===== src/rtl/regfile_pkg.sv =====
// Shared definitions for the register-file access sequencer.
//   RF_ADDR_W / RF_DATA_W : default register address / data widths (32 x 32 file)
//   state_e               : sequencer FSM states
//   ZERO_ADDR             : address of %g0
package regfile_pkg;

  localparam int unsigned RF_ADDR_W = 5;
  localparam int unsigned RF_DATA_W = 32;

  typedef enum logic [2:0] {
    StIdle,
    StRd1,
    StRd2,
    StCap,
    StDone
  } state_e;

  localparam logic [RF_ADDR_W-1:0] ZERO_ADDR = '0;

endpackage


===== src/rtl/regfile_access_seq.sv =====
// Register-file access sequencer.
// Takes one operand/writeback request (rs1, rs2, rd, wr_en, wdata) and serialises it onto a
// single-port register file: read rs1, read rs2, then an optional write of rd. Both operands
// are returned on a valid/ready response four cycles after acceptance.
// Ports:
//   clk, rst                       clock, synchronous active-high reset
//   req_valid/req_ready, req_*     request channel (fields sampled only at acceptance)
//   rsp_valid/rsp_ready, rsp_op*   response channel (operands held stable while waiting)
//   reg_write, reg_adress,
//   data_write, data_read          register-file port (data_read is one cycle after address)
module regfile_access_seq
  import regfile_pkg::*;
#(
  parameter int unsigned ADDR_W   = RF_ADDR_W,
  parameter int unsigned DATA_W   = RF_DATA_W,
  parameter bit          ZERO_REG = 1'b1
) (
  input  logic              clk,
  input  logic              rst,
  input  logic              req_valid,
  output logic              req_ready,
  input  logic [ADDR_W-1:0] req_rs1,
  input  logic [ADDR_W-1:0] req_rs2,
  input  logic [ADDR_W-1:0] req_rd,
  input  logic              req_wr_en,
  input  logic [DATA_W-1:0] req_wdata,
  output logic              rsp_valid,
  input  logic              rsp_ready,
  output logic [DATA_W-1:0] rsp_op1,
  output logic [DATA_W-1:0] rsp_op2,
  output logic              reg_write,
  output logic [ADDR_W-1:0] reg_adress,
  output logic [DATA_W-1:0] data_write,
  input  logic [DATA_W-1:0] data_read
);

  state_e state_q, state_d;

  logic [ADDR_W-1:0] rs1_q, rs2_q, rd_q;
  logic              wr_en_q;
  logic [DATA_W-1:0] wdata_q;
  logic [DATA_W-1:0] op1_q, op2_q;

  logic rs1_zero, rs2_zero, do_write;

  assign rs1_zero = ZERO_REG && (rs1_q == ADDR_W'(ZERO_ADDR));
  assign rs2_zero = ZERO_REG && (rs2_q == ADDR_W'(ZERO_ADDR));
  assign do_write = wr_en_q && !(ZERO_REG && (rd_q == ADDR_W'(ZERO_ADDR)));

  always_ff @(posedge clk) begin
    if (rst) begin
      state_q <= StIdle;
      rs1_q   <= '0;
      rs2_q   <= '0;
      rd_q    <= '0;
      wr_en_q <= 1'b0;
      wdata_q <= '0;
      op1_q   <= '0;
      op2_q   <= '0;
    end else begin
      state_q <= state_d;
      if (state_q == StIdle && req_valid) begin
        rs1_q   <= req_rs1;
        rs2_q   <= req_rs2;
        rd_q    <= req_rd;
        wr_en_q <= req_wr_en;
        wdata_q <= req_wdata;
      end
      // data_read lags the address by one cycle: rs1 data arrives in RD2, rs2 data in CAP.
      if (state_q == StRd2) op1_q <= rs1_zero ? '0 : data_read;
      if (state_q == StCap) op2_q <= rs2_zero ? '0 : data_read;
    end
  end

  always_comb begin
    state_d    = state_q;
    req_ready  = 1'b0;
    rsp_valid  = 1'b0;
    reg_write  = 1'b0;
    reg_adress = '0;
    data_write = '0;
    unique case (state_q)
      StIdle: begin
        req_ready = 1'b1;
        if (req_valid) state_d = StRd1;
      end
      StRd1: begin
        reg_adress = rs1_q;
        state_d    = StRd2;
      end
      StRd2: begin
        reg_adress = rs2_q;
        state_d    = StCap;
      end
      StCap: begin
        reg_adress = rd_q;
        // Reset is the only input allowed to reach an output: it must suppress the write in
        // the very cycle it is sampled, otherwise the file would commit on the reset edge.
        if (do_write && !rst) begin
          reg_write  = 1'b1;
          data_write = wdata_q;
        end
        state_d = StDone;
      end
      StDone: begin
        rsp_valid = 1'b1;
        if (rsp_ready) state_d = StIdle;
      end
      default: state_d = StIdle;
    endcase
  end

  assign rsp_op1 = op1_q;
  assign rsp_op2 = op2_q;

endmodule


===== config.mk =====
export PLATFORM = ihp-sg13g2
export DESIGN_NAME = regfile_access_seq
export DESIGN_NICKNAME = d
export VERILOG_FILES = /design/src/rtl/regfile_pkg.sv /design/src/rtl/regfile_access_seq.sv
export SDC_FILE = /design/constraint.sdc
export NUM_CORES = 1
export LEC_CHECK = 0
export ABC_AREA = 1
export CAP_MARGIN = 20
export CELL_PAD_IN_SITES_DETAIL_PLACEMENT = 1
export CELL_PAD_IN_SITES_GLOBAL_PLACEMENT = 1
export CORE_MARGIN = 24
export CORE_UTILIZATION = 40
export CTS_BUF_LIST = sg13g2_buf_4
export CTS_CLUSTER_SIZE = 4
export DETAILED_ROUTE_END_ITERATION = 16
export DONT_BUFFER_PORTS = 1
export PLACE_DENSITY_LB_ADDON = 0.1
export SYNTH_ARGS = -nofsm -noshare
export SYNTH_HDL_FRONTEND = slang
export SYNTH_SLANG_ARGS = --single-unit

===== constraint.sdc =====
create_clock -name clk -period 1.7 [get_ports clk]
set_input_delay 0.34 -clock clk [delete_from_list [all_inputs] [get_ports clk]]
set_output_delay 0.34 -clock clk [all_outputs]
set_load 0.01 [all_outputs]

==> reports/metrics.cfg, run 1 <==
[run_status]
status = complete, but fails checks
failed_checks = max-fanout violations

[detailed_routing]
drt-metal2-wl_um = 15600
drc_errors = 0
ant_nets = 0
vias = 5218
wl_metal4_um = 249
drt_first_pass_iters = 4
wirelength_um = 28200
routedWlPerCell_um = 29.1
route.metal3.wl_um = 12300
avgViaCountPerCell = 5.39
drt-initial-drc-count = 202

[pwr]
p_leak_nw = 828
p_per_area_nw_per_um2 = 540
finalPower_mw = 6.91
vdd_drop_max_v = 0.00603

[worst_setup_path]
crit_arrival_ns = 1.31
slowest_delay_ns = 0.20
rr_endpoint = rsp_op1[5]
worst_setup_path_start_kind = register
cp-end-kind = output port
crit_family = simple AND/OR/NAND/NOR gates
path_class = register to output port
worst_path_most_repeated_cell = buf_8
rrSetupSlack_ns = 0.34
worst_ep_required_time_ns = 1.36
ff2ff_path_depth = 9
reg2reg_from = state_q[2]
path_cells = inv_2 > nand3_1 > nor3_2 > nand2_2 > buf_8 > buf_8 > buf_8 > nor2b_2
crit_fanout = 8
crit_slowest_cell = dfrbpq_2
worstPathBufferInverterCount = 4

[yosys]
synth_area_sq_um = 11000
synthDistinctLibCells = 22
ys_ff_latch = 115
synth.avg_cell_area_sq_um = 14.4
syn_inst = 759
yosys_warnings = 1
ys_seq_area_share_pct = 51.4

[placement]
io_buffers = 0
routabilityCongestion = 0.565
place_ws_ns = 0.273
post-dp-hpwl_um = 22800

[layout]
synthToLayoutAreaGrowth_pct = 16.7
drive_above_1_share_pct = 10.1
final_cell_mix = nand2_1 (193), tiehi (115), dfrbpq_1 (112)
num-nets-final = 1041
diodes = 0
final_util_pct = 47.7
final_common_cell = nand2_1

[die]
start_util_pct = 40.9
taps = 0
ioPinCount = 188
die_w_um = 214
die_h_um = 214
num_rows = 43
core_sq_um = 26800
die-area_sq_um = 45600

[timing]
fin_ws_ns = 0.0518
worstMarginPinSlew_ns = 0.448
drv_fanout = 1
fin_crit_sh_pct = 97.0
setup_viol_count_final = 0
rsz0062_at_grt = yes
fmax_ghz = 0.607
slew_headroom_pct = 82.1
period_minus_slack_ns = 1.65
hold_violations = 0
report.final.slew_viol_count = 0
fin_skew_ns = 0.00680

[grt]
grt_overflow_total = 0
grt_pass1_wl_um = 42100
antenna_found_initial = 0
grt_pass1_vias = 5731
grt_usage_pct = 8.25
grt_start_max_net_pins = 51

[min_path]
min-delay-start = data_read[17]
hold_path_class = input pin to register
hold_path_end = rsp_op1[17]
holdPathStages = 2

[run]
cap_viol_max_count = 0

[clock_network]
htreeDepth = 5
clock-sinks = 115
clockBufferDepth = 3
cts_tree = built
cts_buffers = 49
clockRootBuffer = buf_4
clk_pin_slew_worst_paths_ns = 0.04
worstSkewPairLatency_ns = 0.39

-- sequential cells by signal, summed over array words and instances, names as in the netlist --
| signal | flops |
|---|---|
| rs1_q | 5 |
| rs2_q | 5 |
| wdata_q | 32 |
| rd_q | 5 |
| wr_en_q | 1 |
| rsp_op2 | 32 |
| rsp_op1 | 32 |
| state_q | 3 |
-- area by class of cell --
| class | instances | area, sq um |
|---|---|---|
| clock buffers | 49 | 711 |
| clock inverters | 13 | 70.8 |
| fillers | 1972 | 14000 |
| inverters | 60 | 341 |
| multi-input cells | 524 | 4420 |
| flip-flops and latches | 115 | 5640 |
| tie cells | 115 | 835 |
| repair buffers | 92 | 787 |
-- cells in the mapped netlist, drive strengths merged --
master | number | area, sq um
nand2 | 196 | 1430
dfrbpq | 115 | 5630
nor2 | 103 | 751
a21oi | 66 | 599
nand2b | 65 | 590
inv | 60 | 337
buf | 59 | 573
nand4 | 48 | 523
nor2b | 33 | 397
nand3 | 8 | 72.6
nor3 | 4 | 43.5
o21ai | 1 | 9.07
tiehi | 1 | 7.26
-- worst max path at each step --
| stage | start | end | slack [ns] | cells past startpoint |
|---|---|---|---|---|
| 2_1_floorplan | state_q[1] | data_write[11] | 0.58 | 6 |
| 3_3_place_gp | rst | data_write[15] | 0.34 | 5 |
| 3_5_place_dp | state_q[1] | data_write[13] | 0.27 | 6 |
| 4_1_cts | state_q[2] | data_write[13] | 0.0005 | 8 |
| 5_1_grt | state_q[2] | data_write[13] | -0.05 | 8 |
| 6_report | state_q[2] | data_write[13] | 0.05 | 8 |
-- cells by family (layout without fill, tap and decap cells) --
group | Yosys count | after routing | synth area share (%)
DFF | 115 | 115 | 51.4
and+or+nand+nor | 457 | 457 | 34.7
buffers and inverters | 119 | 214 | 8.31
other | 1 | 115 | 0.0662
AOI/OAI and AO/OA | 67 | 67 | 5.54
-- layer usage --
metal,part of all wire (%),GRT usage (%),vias up
Metal1,-,-,2760
Metal2,56,21.2,2414
Metal3,44,12.6,44
Metal4,0.88,0.0978,0
Metal5,0,0,-
-- metrics by stage --
stage	std cells	area [sq um]	setup TNS [ns]	hold WS, ns
3_5_place_dp	897	11900	0	0.300
2_1_floorplan	873	11800	0	0.284
3_3_place_gp	897	11900	0	0.298
5_1_grt	968	12800	-0.413	0.0124
4_1_cts	965	12700	0	0.0381
6_report	968	12800	0	0.0533
-- timing repair --
item,CTS,global route
endpoints found under the hold margin,2,0
resized for setup,5,10
setup buffers,5,4
hold buffers,1,0
pin swaps,2,5
setup endpoints to repair,27,28
-- report_power, final --
part | internal [mW] | total, mW | switching, mW
sequential | 4.01 | 4.16 | 0.150
clock | 1.07 | 1.88 | 0.803
combinational | 0.338 | 0.869 | 0.531
total | 5.42 | 6.91 | 1.48
(Power assumes the default switching activity.)
==> inputs of run 2 (changes only) <==
--- a/config.mk
+++ b/config.mk
@@ -6,7 +6,6 @@
 export NUM_CORES = 1
 export LEC_CHECK = 0
 export ABC_AREA = 1
-export CAP_MARGIN = 20
 export CELL_PAD_IN_SITES_DETAIL_PLACEMENT = 1
 export CELL_PAD_IN_SITES_GLOBAL_PLACEMENT = 1
 export CORE_MARGIN = 24
@@ -16,6 +15,7 @@
 export DETAILED_ROUTE_END_ITERATION = 16
 export DONT_BUFFER_PORTS = 1
 export PLACE_DENSITY_LB_ADDON = 0.1
+export SETUP_SLACK_MARGIN = 0.3
 export SYNTH_ARGS = -nofsm -noshare
 export SYNTH_HDL_FRONTEND = slang
 export SYNTH_SLANG_ARGS = --single-unit
==> reports/metrics.cfg, run 2 (same netlist as run 1, synthesis figures left out) <==
[detailed_routing]
wirelength_um = 28400
avgViaCountPerCell = 5.39
ant_nets = 0
drt-metal2-wl_um = 15500
routedWlPerCell_um = 29.0
vias = 5291
drc_errors = 0
route.metal3.wl_um = 12400
drt_first_pass_iters = 6
wl_metal4_um = 576
drt-initial-drc-count = 237

[grt]
grt_usage_pct = 8.31
grt_pass1_vias = 5779
grt_overflow_total = 0
grt_pass1_wl_um = 42400
antenna_found_initial = 0
grt_start_max_net_pins = 51

[timing]
report.final.slew_viol_count = 0
slew_headroom_pct = 83.2
rsz0062_at_grt = yes
fin_skew_ns = 0.00759
setup_viol_count_final = 0
worstMarginPinSlew_ns = 0.421
period_minus_slack_ns = 1.61
drv_fanout = 1
fin_crit_sh_pct = 94.9
fmax_ghz = 0.620
hold_violations = 0

[layout]
n_fill_cell = 1964
diodes = 0
final_common_cell = nand2_1
drive_above_1_share_pct = 12.6
final_util_pct = 48.9
final_cell_mix = nand2_1 (188), tiehi (115), dfrbpq_1 (112)
num-nets-final = 1055
synthToLayoutAreaGrowth_pct = 19.6

[die]
ioPinCount = 188
start_util_pct = 40.9
die_w_um = 214
num_rows = 43
core_sq_um = 26800
die_h_um = 214
die-area_sq_um = 45600
taps = 0

[min_path]
holdPathStages = 2
hold_path_class = input pin to register

[worst_setup_path]
cp-end-kind = output port
rrSetupSlack_ns = 0.39
crit_arrival_ns = 1.27
crit_fanout = 8
reg2reg_from = state_q[2]
worst_path_most_repeated_cell = buf_16
critPathCapture = data_write[13]
crit_path_start = state_q[2]
path_class = register to output port
slowest_delay_ns = 0.19
ff2ff_path_depth = 11
rr_endpoint = rsp_op2[7]
path_cells = inv_2 > nand3_1 > nor3_2 > nand2_2 > buf_8 > buf_16 > buf_16 > nor2b_2
worst_ep_required_time_ns = 1.36
worst_setup_path_start_kind = register
crit_slowest_cell = dfrbpq_2

[clock_network]
clockRootBuffer = buf_4
htreeDepth = 5
worstSkewPairLatency_ns = 0.38
cts_buffers = 49
clockBufferDepth = 3
clk_pin_slew_worst_paths_ns = 0.04
clock-sinks = 115
cts_tree = built

[placement]
post-dp-hpwl_um = 22800
io_buffers = 0
routabilityCongestion = 0.565

[pwr]
p_per_area_nw_per_um2 = 530
p_leak_nw = 812
finalPower_mw = 6.95
vdd_drop_max_v = 0.00615

[run_status]
failed_checks = max-fanout violations
status = complete, but fails checks

[run]
cap_viol_max_count = 0

[run 2: cell types whose count changed in the layout (fill, tap and decap cells not counted)]
cell	previous run	this run
nor2b_2	27	31
buf_16	0	4
nor2b_1	6	2
buf_8	6	4
nand2_1	193	188
inv_1	69	66
nor3_2	1	2
buf_2	3	14
inv_4	2	3
inv_8	0	2
buf_1	81	82
nor3_1	3	2
nand2_2	3	8
[run 2: final cells by class]
type	instances	area [sq um]	share of cell area (%)
Clock buffer	49	711	5.42
Clock inverter	13	70.8	0.540
Inverter	60	372	2.84
Multi-Input combinational cell	524	4460	34.0
Sequential cell	115	5640	43.0
Tie cell	115	835	6.36
Timing Repair Buffer	106	1030	7.84
[run 2: worst min path at each step]
stage | start | endpoint | slack [ns]
floorplan | wdata_q[26] | wdata_q[26] | 0.28
global placement | wdata_q[1] | wdata_q[1] | 0.30
detailed placement | wdata_q[21] | wdata_q[21] | 0.30
CTS | data_read[17] | rsp_op1[17] | 0.04
global route | data_read[31] | rsp_op1[31] | 0.01
finish | data_read[17] | rsp_op1[17] | 0.06
[run 2: stage by stage]
step / hold slack (ns) / area [sq um] / worst slack (ns) / std cells / TNS, ns
finish: 0.0565 / 13100 / 0.0866 / 982 / 0
global route: 0.0124 / 13100 / -0.0217 / 982 / -0.131
CTS: 0.0381 / 13000 / 0.0388 / 974 / 0
detailed placement: 0.300 / 11900 / 0.273 / 897 / 0
global placement: 0.298 / 11900 / 0.343 / 897 / 0
floorplan: 0.284 / 11800 / 0.579 / 873 / 0
[run 2: worst max-delay path: cells and delay by family, from the launching register on]
| kind | cells | cell delay [ns] |
|---|---|---|
| buffers and inverters | 4 | 0.29 |
| and+or+nand+nor | 4 | 0.40 |
| DFF | 1 | 0.19 |
[run 2: power breakdown]
part	switching (mW)	internal [mW]
registers	0.150	4.01
logic	0.545	0.365
clock network	0.799	1.07
[run 2: layer usage]
layer   vias up  global-route usage (%)  part of all wire, %
Metal1     2787                       -                    -
Metal2     2431                    21.4                   54
Metal3       73                    12.7                   44
Metal4        0                   0.147                  2.0
Metal5        -                       0                    0
[run 2: what timing repair did]
item / in CTS / in global routing
cloned: 0 / 0
hold endpoints to repair: 2 / 0
pin swaps: 11 / 4
hold buffers: 1 / 0
resized for setup: 34 / 16
setup buffers: 14 / 8
endpoints found under the setup margin: 45 / 85
==> inputs of run 3 (changes only) <==
==> constraint.sdc (replaced) <==
create_clock -name clk -period 1.7 [get_ports clk]
set_input_delay 0.085 -clock clk [delete_from_list [all_inputs] [get_ports clk]]
set_output_delay 0.085 -clock clk [all_outputs]
set_load 0.01 [all_outputs]
==> reports/metrics.cfg, run 3 (same netlist as run 1, synthesis figures left out) <==
[layout]
final_cell_mix = nand2_1 (192), tiehi (115), dfrbpq_1 (112)
final_common_cell = nand2_1
diodes = 0
num-nets-final = 1146
finalInstanceArea_sq_um = 14600
n_fill_cell = 1858
seqCellArea_sq_um = 5640
synthToLayoutAreaGrowth_pct = 33.6
final_cell_count_no_fill = 1073
drive_above_1_share_pct = 11.4
multi_input_area_sq_um = 4460

[placement]
placed_cells = 893
post_dp_cell_area_sq_um = 11800
routabilityCongestion = 0.566
post-dp-hpwl_um = 22400
io_buffers = 0
place_ws_ns = 0.393

[timing]
slew_headroom_pct = 82.2
hold_violations = 0
fin_crit_sh_pct = 82.7
fin_skew_ns = 0.0130
setup_tns_ns = 0
drv_fanout = 1
fin_ws_ns = 0.294
period_minus_slack_ns = 1.41
fmax_ghz = 0.711
worstMarginPinSlew_ns = 0.447
rsz0062_at_grt = yes
report.final.slew_viol_count = 0
setup_viol_count_final = 0

[clock_network]
clock-sinks = 115
clockBufferDepth = 3
cts_buffers = 49
cts_tree = built
htreeDepth = 5
clk_pin_slew_worst_paths_ns = 0.04
clockRootBuffer = buf_4
worstSkewPairLatency_ns = 0.39

[worst_setup_path]
crit_fanout = 8
worst_ep_required_time_ns = 1.62
ff2ff_path_depth = 8
cp-end-kind = output port
crit_arrival_ns = 1.32
worst_setup_path_start_kind = register
path_class = register to output port

[pwr]
switching_share_pct = 21.8
p_comb_share_pct = 15.0
internal_power_mw = 5.57
vdd_drop_max_v = 0.00988
p_sw_mw = 1.55
p_leak_nw = 743
seq_power_share_pct = 58.6
p_per_area_nw_per_um2 = 486
clkPwrFrac_pct = 26.4

[die]
core_sq_um = 26800
taps = 0
die_h_um = 214
ioPinCount = 188
die-area_sq_um = 45600
num_rows = 43
die_w_um = 214
start_util_pct = 40.9

[detailed_routing]
ant_nets = 0
drt-initial-drc-count = 250
vias = 5768
avgViaCountPerCell = 5.38
drc_errors = 0
routedWlPerCell_um = 28.8
drt_first_pass_iters = 4
wirelength_um = 30900

[min_path]
holdPathStages = 4
hold_path_class = input pin to register

[grt]
grt_usage_pct = 8.96
grt_overflow_total = 0
grt_pass1_wl_um = 45700
antenna_found_initial = 0
grt_start_max_net_pins = 39
grt_pass1_vias = 6183

[run]
cap_viol_max_count = 0

[run_status]
failed_checks = max-fanout violations
status = complete, but fails checks

==> run 3: cell types whose count changed in the layout (fill, tap and decap cells not counted), moves of 4 or more <==
cell           change
nand2_1            +4
nand2_2            -4
dlygate4sd3_1     +90
buf_2              -7
buf_8              +9
==> run 3: metrics by stage <==
| stage | total power [mW] | hold WS (ns) | utilization [%] |
|---|---|---|---|
| 2_1_floorplan | 4.82 | 0.138 | - |
| 6_report | 7.12 | 0.0282 | 54.6 |
| 3_3_place_gp | 5.02 | 0.146 | 44.0 |
| 5_1_grt | 7.45 | 0.0118 | 54.6 |
| 3_5_place_dp | 5.05 | 0.148 | 44.0 |
| 4_1_cts | 7.11 | 0.0284 | 53.5 |
==> run 3: path summary, 6_finish.rpt <==
kind / startpoint / end / slack, ns
setup / recovery: state_q[1] / data_write[5] / 0.29
setup reg to reg: state_q[2] / wdata_q[27] / 0.40
hold reg to reg: wdata_q[17] / wdata_q[17] / 0.31
hold / removal: req_valid / wdata_q[31] / 0.03
==> run 3: area by class of cell <==
type	instances	share of cell area, %
multi-input cells	524	30.4
tie cells	115	5.70
repair buffers	197	17.6
clock inverters	13	0.483
flip-flops and latches	115	38.5
clock buffers	49	4.86
inverters	60	2.42
==> run 3: per-layer routing <==
metal / GRT usage, % / up-vias / wire length, um
Metal5: 0 / - / 0
Metal2: 22.5 / 2706 / 17100
Metal1: - / 2978 / -
Metal4: 0.244 / 0 / 500
Metal3: 14.1 / 84 / 13400
==> run 3: power groups by stage <==
stage / sequential, mW / clock [mW] / combinational, mW
floorplan: 4.14 / 0 / 0.680
global placement: 4.21 / 0 / 0.815
detailed placement: 4.21 / 0 / 0.841
CTS: 4.18 / 1.91 / 1.03
global route: 4.19 / 2.07 / 1.19
finish: 4.17 / 1.88 / 1.07
==> run 3: worst max-delay path: stages (launching register included) <==
cell and delay, ns:
dfrbpq_2 0.22, nand3_1 0.14, nor3_2 0.13, nand2_2 0.14, buf_2 0.13, buf_8 0.09, nor2b_2 0.09
==> run 3: timing repair <==
item	in CTS	in global routing
setup endpoints to repair	36	81
gates resized for setup	31	33
hold endpoints to repair	115	0
pin swaps	6	7
setup buffers	13	7
hold buffers	92	0
